**config.mk**
```make
export PLATFORM = asap7
export DESIGN_NAME = fp_mantis_adder_pipe
export DESIGN_NICKNAME = d
export VERILOG_FILES = /design/src/rtl/fp_mantis_adder_pipe.sv
export SDC_FILE = /design/constraint.sdc
export NUM_CORES = 1
export LEC_CHECK = 0
export BUFFER_PORTS_ARGS = -buffer_cell BUFx2_ASAP7_75t_R
export CAP_MARGIN = 40
export CORE_MARGIN = 1
export CORE_UTILIZATION = 50
export CORNER = WC
export DETAILED_ROUTE_END_ITERATION = 10
export GPL_ROUTABILITY_DRIVEN = 0
export PLACE_DENSITY = 0.67
export SKIP_CTS_REPAIR_TIMING = 1
export SYNTH_ARGS = -nofsm -noshare
export SYNTH_HDL_FRONTEND = slang
export SYNTH_SLANG_ARGS = --single-unit
```
**constraint.sdc**
```tcl
# times in ps, capacitances in fF
create_clock -name clk -period 1090 [get_ports clk]
set_input_delay 109 -clock clk [delete_from_list [all_inputs] [get_ports clk]]
set_output_delay 109 -clock clk [all_outputs]
set_load 2 [all_outputs]
```
**src/rtl/fp_mantis_adder_pipe.sv**
```systemverilog
// Purpose : significand add/subtract with magnitude swap, carry/leading-zero normalisation and flags.
// Latency : 3 register stages; the result is valid on the 3rd edge counting the accepting edge as the 1st.
// Backpressure: a stage advances when it is empty or the next stage advances; in_ready = stage-1 advance.
// Ports   : clk/rst (sync, active-high); in_valid/in_ready + sign_A/sign_B/exp/mantis_A/mantis_B operands;
//           out_valid/out_ready + sign/exp_out/mantis_out result and operator/loss/zero/overflow/underflow flags.
module fp_mantis_adder_pipe #(
  parameter int EXP_W = 8,
  parameter int MAN_W = 28
) (
  input  logic             clk,
  input  logic             rst,
  input  logic             in_valid,
  output logic             in_ready,
  input  logic             sign_A,
  input  logic             sign_B,
  input  logic [EXP_W-1:0] exp,
  input  logic [MAN_W-1:0] mantis_A,
  input  logic [MAN_W-1:0] mantis_B,
  output logic             out_valid,
  input  logic             out_ready,
  output logic             sign,
  output logic [EXP_W-1:0] exp_out,
  output logic [MAN_W-1:0] mantis_out,
  output logic             operator,
  output logic             loss,
  output logic             zero,
  output logic             overflow,
  output logic             underflow
);

  localparam int LZ_W  = $clog2(MAN_W + 1);
  // Wide enough to compare a leading-zero count against an exponent without truncation.
  localparam int CMP_W = ((EXP_W > LZ_W) ? EXP_W : LZ_W) + 1;

  typedef struct packed {
    logic             sign;
    logic             op;
    logic [EXP_W-1:0] exp;
    logic [MAN_W:0]   sum;   // one extra bit catches the add carry
  } s1_t;

  typedef struct packed {
    logic             sign;
    logic             op;
    logic [EXP_W-1:0] exp;
    logic [MAN_W-1:0] man;
    logic             loss;
    logic             ovf;
  } s2_t;

  typedef struct packed {
    logic             sign;
    logic             op;
    logic [EXP_W-1:0] exp;
    logic [MAN_W-1:0] man;
    logic             loss;
    logic             zero;
    logic             ovf;
    logic             unf;
  } s3_t;

  logic s1_vld_q, s1_vld_d;
  logic s2_vld_q, s2_vld_d;
  logic s3_vld_q, s3_vld_d;
  s1_t  s1_dat_q, s1_dat_d;
  s2_t  s2_dat_q, s2_dat_d;
  s3_t  s3_dat_q, s3_dat_d;

  logic            s1_adv, s2_adv, s3_adv;
  logic [LZ_W-1:0] lz;

  // Leading-zero count of the stage-2 mantissa; the highest set bit is visited last and wins.
  always_comb begin
    lz = LZ_W'(MAN_W);
    for (int i = 0; i < MAN_W; i++) begin
      if (s2_dat_q.man[i]) lz = LZ_W'(MAN_W - 1 - i);
    end
  end

  always_comb begin
    s3_adv   = !s3_vld_q || out_ready;
    s2_adv   = !s2_vld_q || s3_adv;
    s1_adv   = !s1_vld_q || s2_adv;
    in_ready = s1_adv;

    // Stage 1: add or magnitude-ordered subtract, so the result is never negative.
    s1_vld_d = s1_adv ? in_valid : s1_vld_q;
    s1_dat_d = s1_dat_q;
    if (s1_adv && in_valid) begin
      s1_dat_d.op  = sign_A ^ sign_B;
      s1_dat_d.exp = exp;
      if (!(sign_A ^ sign_B)) begin
        s1_dat_d.sum  = {1'b0, mantis_A} + {1'b0, mantis_B};
        s1_dat_d.sign = sign_A;
      end else if (mantis_B > mantis_A) begin
        s1_dat_d.sum  = {1'b0, mantis_B} - {1'b0, mantis_A};
        s1_dat_d.sign = sign_B;
      end else begin
        s1_dat_d.sum  = {1'b0, mantis_A} - {1'b0, mantis_B};
        s1_dat_d.sign = sign_A;
      end
    end

    // Stage 2: fold a carry back into MAN_W bits; the exponent saturates at all-ones.
    s2_vld_d = s2_adv ? s1_vld_q : s2_vld_q;
    s2_dat_d = s2_dat_q;
    if (s2_adv && s1_vld_q) begin
      s2_dat_d.sign = s1_dat_q.sign;
      s2_dat_d.op   = s1_dat_q.op;
      s2_dat_d.exp  = s1_dat_q.exp;
      s2_dat_d.loss = 1'b0;
      s2_dat_d.ovf  = 1'b0;
      if (s1_dat_q.sum[MAN_W]) begin
        s2_dat_d.man  = s1_dat_q.sum[MAN_W:1];
        s2_dat_d.loss = s1_dat_q.sum[0];
        if (&s1_dat_q.exp) s2_dat_d.ovf = 1'b1;
        else               s2_dat_d.exp = s1_dat_q.exp + 1'b1;
      end else begin
        s2_dat_d.man = s1_dat_q.sum[MAN_W-1:0];
      end
    end

    // Stage 3: left-normalise subtract results, never driving the exponent below 0.
    s3_vld_d = s3_adv ? s2_vld_q : s3_vld_q;
    s3_dat_d = s3_dat_q;
    if (s3_adv && s2_vld_q) begin
      s3_dat_d.sign = s2_dat_q.sign;
      s3_dat_d.op   = s2_dat_q.op;
      s3_dat_d.exp  = s2_dat_q.exp;
      s3_dat_d.man  = s2_dat_q.man;
      s3_dat_d.loss = s2_dat_q.loss;
      s3_dat_d.ovf  = s2_dat_q.ovf;
      s3_dat_d.zero = 1'b0;
      s3_dat_d.unf  = 1'b0;
      if (s2_dat_q.man == '0) begin
        // Exact zero is canonical: positive sign, zero exponent, no flags.
        s3_dat_d.sign = 1'b0;
        s3_dat_d.exp  = '0;
        s3_dat_d.loss = 1'b0;
        s3_dat_d.ovf  = 1'b0;
        s3_dat_d.zero = 1'b1;
      end else if (s2_dat_q.op) begin
        if (CMP_W'(lz) <= CMP_W'(s2_dat_q.exp)) begin
          s3_dat_d.man = s2_dat_q.man << lz;
          s3_dat_d.exp = s2_dat_q.exp - EXP_W'(lz);
        end else begin
          s3_dat_d.man = s2_dat_q.man << s2_dat_q.exp;
          s3_dat_d.exp = '0;
          s3_dat_d.unf = 1'b1;
        end
      end
    end
  end

  always_ff @(posedge clk) begin
    if (rst) begin
      s1_vld_q <= 1'b0;
      s2_vld_q <= 1'b0;
      s3_vld_q <= 1'b0;
      s1_dat_q <= '0;
      s2_dat_q <= '0;
      s3_dat_q <= '0;
    end else begin
      s1_vld_q <= s1_vld_d;
      s2_vld_q <= s2_vld_d;
      s3_vld_q <= s3_vld_d;
      s1_dat_q <= s1_dat_d;
      s2_dat_q <= s2_dat_d;
      s3_dat_q <= s3_dat_d;
    end
  end

  assign out_valid  = s3_vld_q;
  assign sign       = s3_dat_q.sign;
  assign exp_out    = s3_dat_q.exp;
  assign mantis_out = s3_dat_q.man;
  assign operator   = s3_dat_q.op;
  assign loss       = s3_dat_q.loss;
  assign zero       = s3_dat_q.zero;
  assign overflow   = s3_dat_q.ovf;
  assign underflow  = s3_dat_q.unf;

endmodule

```
# ---- After elaboration in Yosys (flattened, before gate mapping)
# Cells that the tools add are included.
dict set report classes {
  n_addsub 5
  n_lt_le_gt_ge 2
  shift 2
  muxes 46
  bitwise 1
  n_reduce_logical 11
}
# cell n
set ops {}
lappend ops {{$mux W5} 27}
lappend ops {{$mux W36} 2}
lappend ops {{$mux W29} 2}
lappend ops {{$sub A28 B28 Y29} 2}
lappend ops {{$mux W28} 2}
lappend ops {{$add A28 B28 Y29} 1}
lappend ops {{$gt A28 B28 Y1} 1}
lappend ops {{$logic_not A28 Y1} 1}
lappend ops {{$shl A28 B5 Y28} 1}
lappend ops {{$shl A28 B8 Y28} 1}
lappend ops {{$mux W8} 3}
lappend ops {{$add A8 B1 Y8 const B} 1}
lappend ops {{$le A5 B8 Y1} 1}
lappend ops {{$reduce_and A8 Y1} 1}
lappend ops {{$sub A8 B5 Y8} 1}
lappend ops {{$mux W1} 7}
lappend ops {{$mux W3} 2}
lappend ops {{$logic_and A1 B1 Y1} 3}
lappend ops {{$logic_not A1 Y1} 3}
lappend ops {{$logic_or A1 B1 Y1} 3}
lappend ops {{$mux W2} 1}
lappend ops {{$xor A1 B1 Y1} 1}
dict set report word_totals {
  regBits 124
  inputBits 70
  out_inout_bits 44
  wordCells 88
}

# ---- Logic depth before layout (Yosys ltp)
# Gate-level depths: netlist (run 1).
dict set report depth {
  ltp_word 32
  mapped_depth 23
  ltp_nobuf 20
}

# ---- Worst setup path before layout (run 1)
# No wires, ideal clock.
dict set report synth_timing {
  kind {register -> register}
  start {register s2_dat_q[3] (netlist name)}
  end {register s3_dat_q, in the netlist mantis_out[8]}
  setup_ps 27.3
  arrival_time_ps 946.6
  required_ps 1062.7
  path_slack_ps 116.1
  path_stages_with_launch 20
  path_buffers 2
  synth_period_minus_slack_ps 973.9
  path_cell_list {DFFHQNx1 -> AND2x4 -> OA211x2 -> OA211x2 -> OA211x2 -> OA211x2 -> OAI21x1 -> AND4x1 -> OA31x2 -> NOR3x1 -> OR3x1 -> BUFx6f -> AND2x4 -> OR3x1 -> OA33x2 -> OA211x2 -> OA21x2 -> OAI21x1 -> OA211x2 -> BUFx3}
}
dict set report synth_between {
  elab_chain_cells 31
  elab_cells_between_ends 34
  classes_between {order compare (1); shift (2); mux (30); reduce/logical (1)}
}
# element line
set synth_lines {}
lappend synth_lines {{start, declared} 66} ;# s2_t s2_dat_q, s2_dat_d;
lappend synth_lines {{start signal, assigned} 168} ;# s2_dat_q <= s2_dat_d;
lappend synth_lines {{$mux W5 (27 in series)} 76} ;# if (s2_dat_q.man[i]) lz = LZ_W'(MAN_W - 1 - i);
lappend synth_lines {{$le A5 B8 Y1 or $shl A28 B5 Y28 (tied branches)} {143, 144}}
lappend synth_lines {{$mux W36} 143} ;# if (CMP_W'(lz) <= CMP_W'(s2_dat_q.exp)) begin
lappend synth_lines {{$mux W36} 142} ;# end else if (s2_dat_q.op) begin
lappend synth_lines {{$mux W28 *} 135} ;# if (s2_dat_q.man == '0) begin
lappend synth_lines {{end signal, assigned} 169} ;# s3_dat_q <= s3_dat_d;
lappend synth_lines {{end, declared} 67} ;# s3_t s3_dat_q, s3_dat_d;
# Mark *: on every way between the ends. The rest lies on a longest branch, timed or not.
# A chain may end at the register's enable or synchronous reset.

# ---- Worst setup path after layout (run 1)
dict set report layout_timing {
  start {register s2_dat_q[7] (netlist name)}
  end {register s3_dat_q, in the netlist mantis_out[18]}
}
dict set report layout_between {
  elab_chain_cells 27
  elab_cells_between_ends 30
  classes_between {order compare (1); shift (2); mux (26); reduce/logical (1)}
}
# element line
set layout_lines {}
lappend layout_lines {{$mux W5 (23 in series)} 76}
lappend layout_lines {{$le A5 B8 Y1 or $shl A28 B5 Y28 (tied branches)} {143, 144}}
lappend layout_lines {{$mux W36} 143}
lappend layout_lines {{$mux W36} 142}
lappend layout_lines {{$mux W28 *} 135}
# Marks and branches as above.

==> run metrics, run 1 <==
P&R area growth vs syn=4.32%; Crit path top cell by count=OA211x2; core box area=around 370 um2; CTS buffer count=17; DR vias/cell=8.16; Horiz. Die Dim=21.3 um; FMAX=949 MHz; CP startpoint=s2_dat_q[7]; clk buf depth=2; arrival time at the worst endpoint=between 1000 and 1500 ps; pre-CTS setup slack=roughly 54 ps; post-placement cell count=between 1500 and 2000; Hold WS=between 20 and 30 ps; M4 usage=under 10%; Mapped Nets=roughly 1700; DR iter-0 viols=between 300 and 400; PortBufs=about 110; Initial Util=roughly 50%; antenna cell count=0; FF-to-FF path depth=17; GRT Resource Usage Total=11.0%; vias in the first global route=13042; Tmin final=around 1100 ps; Final Hold Viols=0; nets=about 1700; I/O pin total=about 110; Hold Crit Class=input port to register; M2 Use GR=24.4%; drt pass-1 iters=4; WL per Instance=approximately 2.4 um; Avg Inst Size Synth=0.114 um2; total power=498 uW; Non-Filler Instances=1775; synthesized flop and latch total=124; Syn. warnings=1; M3 routed WL=2150 um; M4 Wirelength=~360 um; max_cap viols=0; biggest area consumer among synthesized cells=DFFHQNx1; share of layout cells above drive strength 1=between 40% and 50%; Setup Skew=approximately 8.6 ps; CP Class=register to register; share of flip-flops with an asynchronous set or reset=0%; drt drc=0; CP Cell Sequence=OA211x2 > OA211x2 > OA211x2 > OA211x2 > OAI21x1 > AND4x1 > OA31x2 > NOR3x1 > OR3x1 > NAND2x2 > BUFx3 > AO221x1 > OAI21x1 > OR2x2 > OA211x2 > AO211x2 > AO32x1; Power Dens Cells=approximately 2600 mW/mm2; clk sink count=124; fin worst setup slack=about 37 ps; gr busiest metal=M2; Worst Path Max Fanout=21; # rows=~70; grt ovf=0; worst slew pin tran=~260 ps; full die area=approximately 450 um2; setup TNS=0 ps; M3 Use GR=between 20% and 30%; clock latency on the worst-skew pair=around 130 ps; share of the synthesized area in the top cell type=about a fifth; final WL=~4200 um; first-pass GRT wire length=6570 um; ys flop type=DFFHQNx1; status=finished clean; worst r2r src=s2_dat_q[7]; r2r setup slk=between 30 and 40 ps; most frequent cell after synthesis=BUFx2; RR Endpoint=mantis_out[18]; Pleak=2250 nW; worst endpoint required time=1205 ps; Final ANT Viol Nets=0; total number of vias=around 14000; Rel. slew slack=between 10% and 20%; synth cell count leaders=BUFx2 (169), INVx1 (150), AO21x1 (142); CP endpoint=mantis_out[18]; Critical Path Source Type=register; CTS clk-pin slew, worst paths=around 23 ps; H-tree lvl count=4; fill cell count=~2000; CP endpoint kind=register; die height=approximately 21 um; Final Setup Violations=0; largest net degree at the start of global routing=slightly below 70; register area share after synthesis=19.4%; unrepaired setup endpoints after global routing=false; Mapped Cells=about 1600; WL M2=roughly 1600 um; Slew Limit Fails=0; distinct cell type count of the synthesized netlist=43; Crit-path slowest cell=DFFHQNx1; HPWL after DPL=approximately 3300 um; Root Driver=BUFx4; TritonCTS clock tree=done; Worst VDD drop=roughly 1.2 mV; crit-path max cell delay=109 ps; synth top area cells=DFFHQNx1 (19%), OA211x2 (8.3%), AO21x1 (6.7%); mapped cell area=186 um2; final period utilization=between 90% and 100%
==> state kept, by name, summed over array words and instances (netlist names) <==
name        count
exp_out         8
loss            1
mantis_out     28
operator        1
out_valid       1
overflow        1
s1_dat_q       39
s1_vld_q        1
s2_dat_q       40
s2_vld_q        1
sign            1
underflow       1
zero            1
==> cells in the final DEF, fill, tap and decap left out, types with 48 or more instances in the layout <==
cell,n
OR2x2,63
AO21x1,142
MAJx2,76
BUFx2,149
OA21x2,86
INVx1,149
AND2x2,90
AND3x1,58
XNOR2x2,49
OR3x1,62
DFFHQNx1,124
NOR2x1,48
OA211x2,132
NAND2x1,109
==> worst max-delay path: cells and delay by family, from the launching register on <==
kind            cells  cell delay, ps
compound gates     11             547
flops               1             109
buf+inv             1              69
simple gates        5             312
==> how the worst min path moves through the flow <==
stage | from | to | slack [ps] | cells after the start
after floorplan | s1_dat_q[1] | s1_dat_q[1] | 86 | 1
after global placement | mantis_out[10] | mantis_out[10] | 90 | 1
after detailed placement | s1_dat_q[1] | s1_dat_q[1] | 90 | 1
after CTS | in_valid | s1_vld_q | 22 | 3
after global routing | in_valid | s1_vld_q | 22 | 3
final | in_valid | s1_vld_q | 27 | 3
==> power breakdown <==
part	switching [mW]	internal (mW)	leakage, nW
registers	0.00603	0.116	336
clock network	0.0495	0.0761	117
logic	0.127	0.121	1800
total	0.182	0.313	2250
==> per-stage QoR <==
stage	instance area [um2]	util (%)
2_1_floorplan	186	-
4_1_cts	194	52.7
5_1_grt	194	52.7
6_report	194	52.7
3_5_place_dp	188	51.0
3_3_place_gp	188	51.0
==> cells by family after synthesis <==
kind of cell    synth area share, %
compound gates                 35.8
xor+xnor                       5.95
fa+ha+maj                      5.58
buf+inv                        10.9
flops                          19.4
simple gates                   22.4
==> metal layers <==
layer	up-vias	part of all wire [%]
M2	7903	37
M4	119	8.6
M7	-	0
M6	0	0
M5	0	2.9
M1	5684	-
M3	779	51
==> layout make-up <==
| class | instances | area, um2 | area share (%) |
|---|---|---|---|
| multi-input combinational | 1173 | 130 | 66.8 |
| sequential | 124 | 36.2 | 18.6 |
| timing repair buffer | 154 | 11.3 | 5.84 |
| inverter | 150 | 6.58 | 3.39 |
| clock buffer | 21 | 4.65 | 2.40 |
| tap | 142 | 4.14 | 2.13 |
| clock inverter | 11 | 1.56 | 0.804 |
Note: power is estimated with default switching activity, not from simulation.
==> run 2: changes to the inputs <==
==> constraint.sdc (replaced) <==
# times in ps, capacitances in fF
create_clock -name clk -period 1090 [get_ports clk]
set_input_delay 54.5 -clock clk [delete_from_list [all_inputs] [get_ports clk]]
set_output_delay 54.5 -clock clk [all_outputs]
set_load 2 [all_outputs]
==> run metrics, run 2 (synthesized netlist as in run 1, its figures left out) <==
nets=1715 (+1.4%); max_cap viols=0 (unchanged); FMAX=958 MHz (+0.93%); antenna cell count=0 (unchanged); Non-Filler Instances=1797 (+1.2%); WL per Instance=2.37 um (+0.19%); I/O pin total=114 (unchanged); pre-CTS setup slack=65.8 ps (+11.4 ps); worst endpoint required time=1206 ps (about the same); sequential share of power=24.1% (-0.5 points); Final Hold Viols=0 (unchanged); commonest non-fill, non-tap cells in the layout=BUFx2 (172), INVx1 (149), AO21x1 (142); switching power=180 uW (-1.1%); status=finished clean; # rows=71 (unchanged); Sw Share=35.4% (-1.2 points); Worst VDD drop=1.16 mV (-0.31%); TritonCTS clock tree=done; drt drc=0 (unchanged); CP Class=register to register; largest net degree at the start of global routing=69 (unchanged); clock power share=26.6% (+1.3 points); Final Setup Violations=0 (unchanged); HPWL after DPL=3330 um (+0.58%); core box area=369 um2 (unchanged); Top reg by flops=s2_dat_q; drt pass-1 iters=4 (unchanged); final period utilization=95.7% (-0.89 points); design internal power=326 uW (+4.4%); final WL=4250 um (+1.4%); Hold Crit Class=input port to register; Initial Util=50.5% (unchanged); CTS buffer count=17 (unchanged); Setup Skew=8.50 ps (-0.101 ps); max FFs per register=40 (unchanged); placed cell areas=188 um2 (about the same); fill cell count=2033 (+1.7%); first-pass GRT wire length=6610 um (+0.73%); full die area=453 um2 (unchanged); Power Dens Cells=2600 mW/mm2 (+1.4%); Tmin final=1043 ps (-9.73 ps); fin worst setup slack=46.5 ps (+9.73 ps); Hold WS=6.58 ps (-20.7 ps); H-tree lvl count=4 (unchanged); commonest non-fill, non-tap cell in the layout=BUFx2; share of layout cells above drive strength 1=46.0% (+0.73 points); total number of vias=14655 (+1.2%); Rel. slew slack=19.3% (+2.0 points); P&R area growth vs syn=5.28%; GRT Resource Usage Total=11.1% (+0.096 points); worst slew pin tran=258 ps (-6.29 ps); vias in the first global route=13083 (+0.31%); clk sink count=124 (unchanged); Gate power share=49.2% (-0.9 points); CTS clk-pin slew, worst paths=25 ps (+2 ps); Worst Path Max Fanout=21 (unchanged); Final Instance Area=196 um2 (+0.92%); setup TNS=0 ps (unchanged); Pleak=2290 nW (+1.6%); CP endpoint kind=register; DR vias/cell=8.16 (about the same); DR iter-0 viols=287 (-7.7%); clk buf depth=2 (unchanged); Root Driver=BUFx4; Horiz. Die Dim=21.3 um (unchanged); post-placement cell count=1742 (-0.057%); clock latency on the worst-skew pair=127 ps (about the same); grt ovf=0 (unchanged); Slew Limit Fails=0 (unchanged); Final ANT Viol Nets=0 (unchanged); Critical Path Source Type=register; die height=21.3 um (unchanged); unrepaired setup endpoints after global routing=false; PortBufs=113 (unchanged); arrival time at the worst endpoint=1159 ps (-9 ps)
-- run 2: changes by cell type in the layout (fill, tap and decap cells not counted) --
cell,before,now
BUFx2,149,172
BUFx24,2,4
CKINVDCx6p67,2,0
INVx5,4,2
BUFx3,4,3
BUFx6f,0,1
INVx3,3,4
-- run 2: per-stage QoR --
stage | utilization [%] | power (mW)
after detailed placement | 51.0 | 0.373
after CTS | 52.7 | 0.506
final | 53.1 | 0.509
after global placement | 51.0 | 0.372
after global routing | 53.1 | 0.524
after floorplan | - | 0.351
-- run 2: path summary, 6_finish.rpt --
path / from / end / slack (ps) / depth (start not counted)
worst max register to register: s2_dat_q[6] / mantis_out[18] / 47 / 17
worst max-delay path: s2_dat_q[6] / mantis_out[18] / 47 / 17
worst min-delay path: mantis_B[27] / s1_dat_q[28] / 7 / 3
worst min register to register: s1_dat_q[1] / s1_dat_q[1] / 90 / 1
-- run 2: layout make-up --
cell class	instances	area (um2)	area share, %
multi-input cells	1173	130	66.2
flip-flops and latches	124	36.2	18.5
repair buffers	177	13.1	6.67
inverters	150	6.58	3.36
clock buffers	23	5.53	2.82
well taps	142	4.14	2.11
clock inverters	8	0.729	0.372
-- run 2: power groups by stage --
stage / registers [mW] / clock network [mW] / logic [mW]
final: 0.123 / 0.136 / 0.251
after global routing: 0.123 / 0.140 / 0.260
after CTS: 0.123 / 0.136 / 0.247
after detailed placement: 0.126 / 0 / 0.247
after global placement: 0.126 / 0 / 0.246
after floorplan: 0.126 / 0 / 0.225
-- run 2: routing by layer --
metal | wire (um) | vias to the layer above | track usage, %
M1 | - | 5729 | -
M2 | 1590 | 7945 | 24.9
M3 | 2140 | 852 | 22.9
M4 | 357 | 129 | 2.34
M5 | 159 | 0 | 3.45
M6 | 0 | 0 | 0
M7 | 0 | - | 0
-- run 2: critical path, cell delays in order (launching register included) --
cell and delay, ps:
DFFHQNx1 112, OA211x2 76, OA211x2 49, OA211x2 49, OA211x2 50, OAI21x1 36
AND4x1 60, OA31x2 71, NOR3x1 35, OR3x1 87, NAND2x2 67, BUFx3 74
AO221x1 59, OAI21x1 26, OR2x2 44, OA211x2 54, AO211x2 35, AO32x1 44
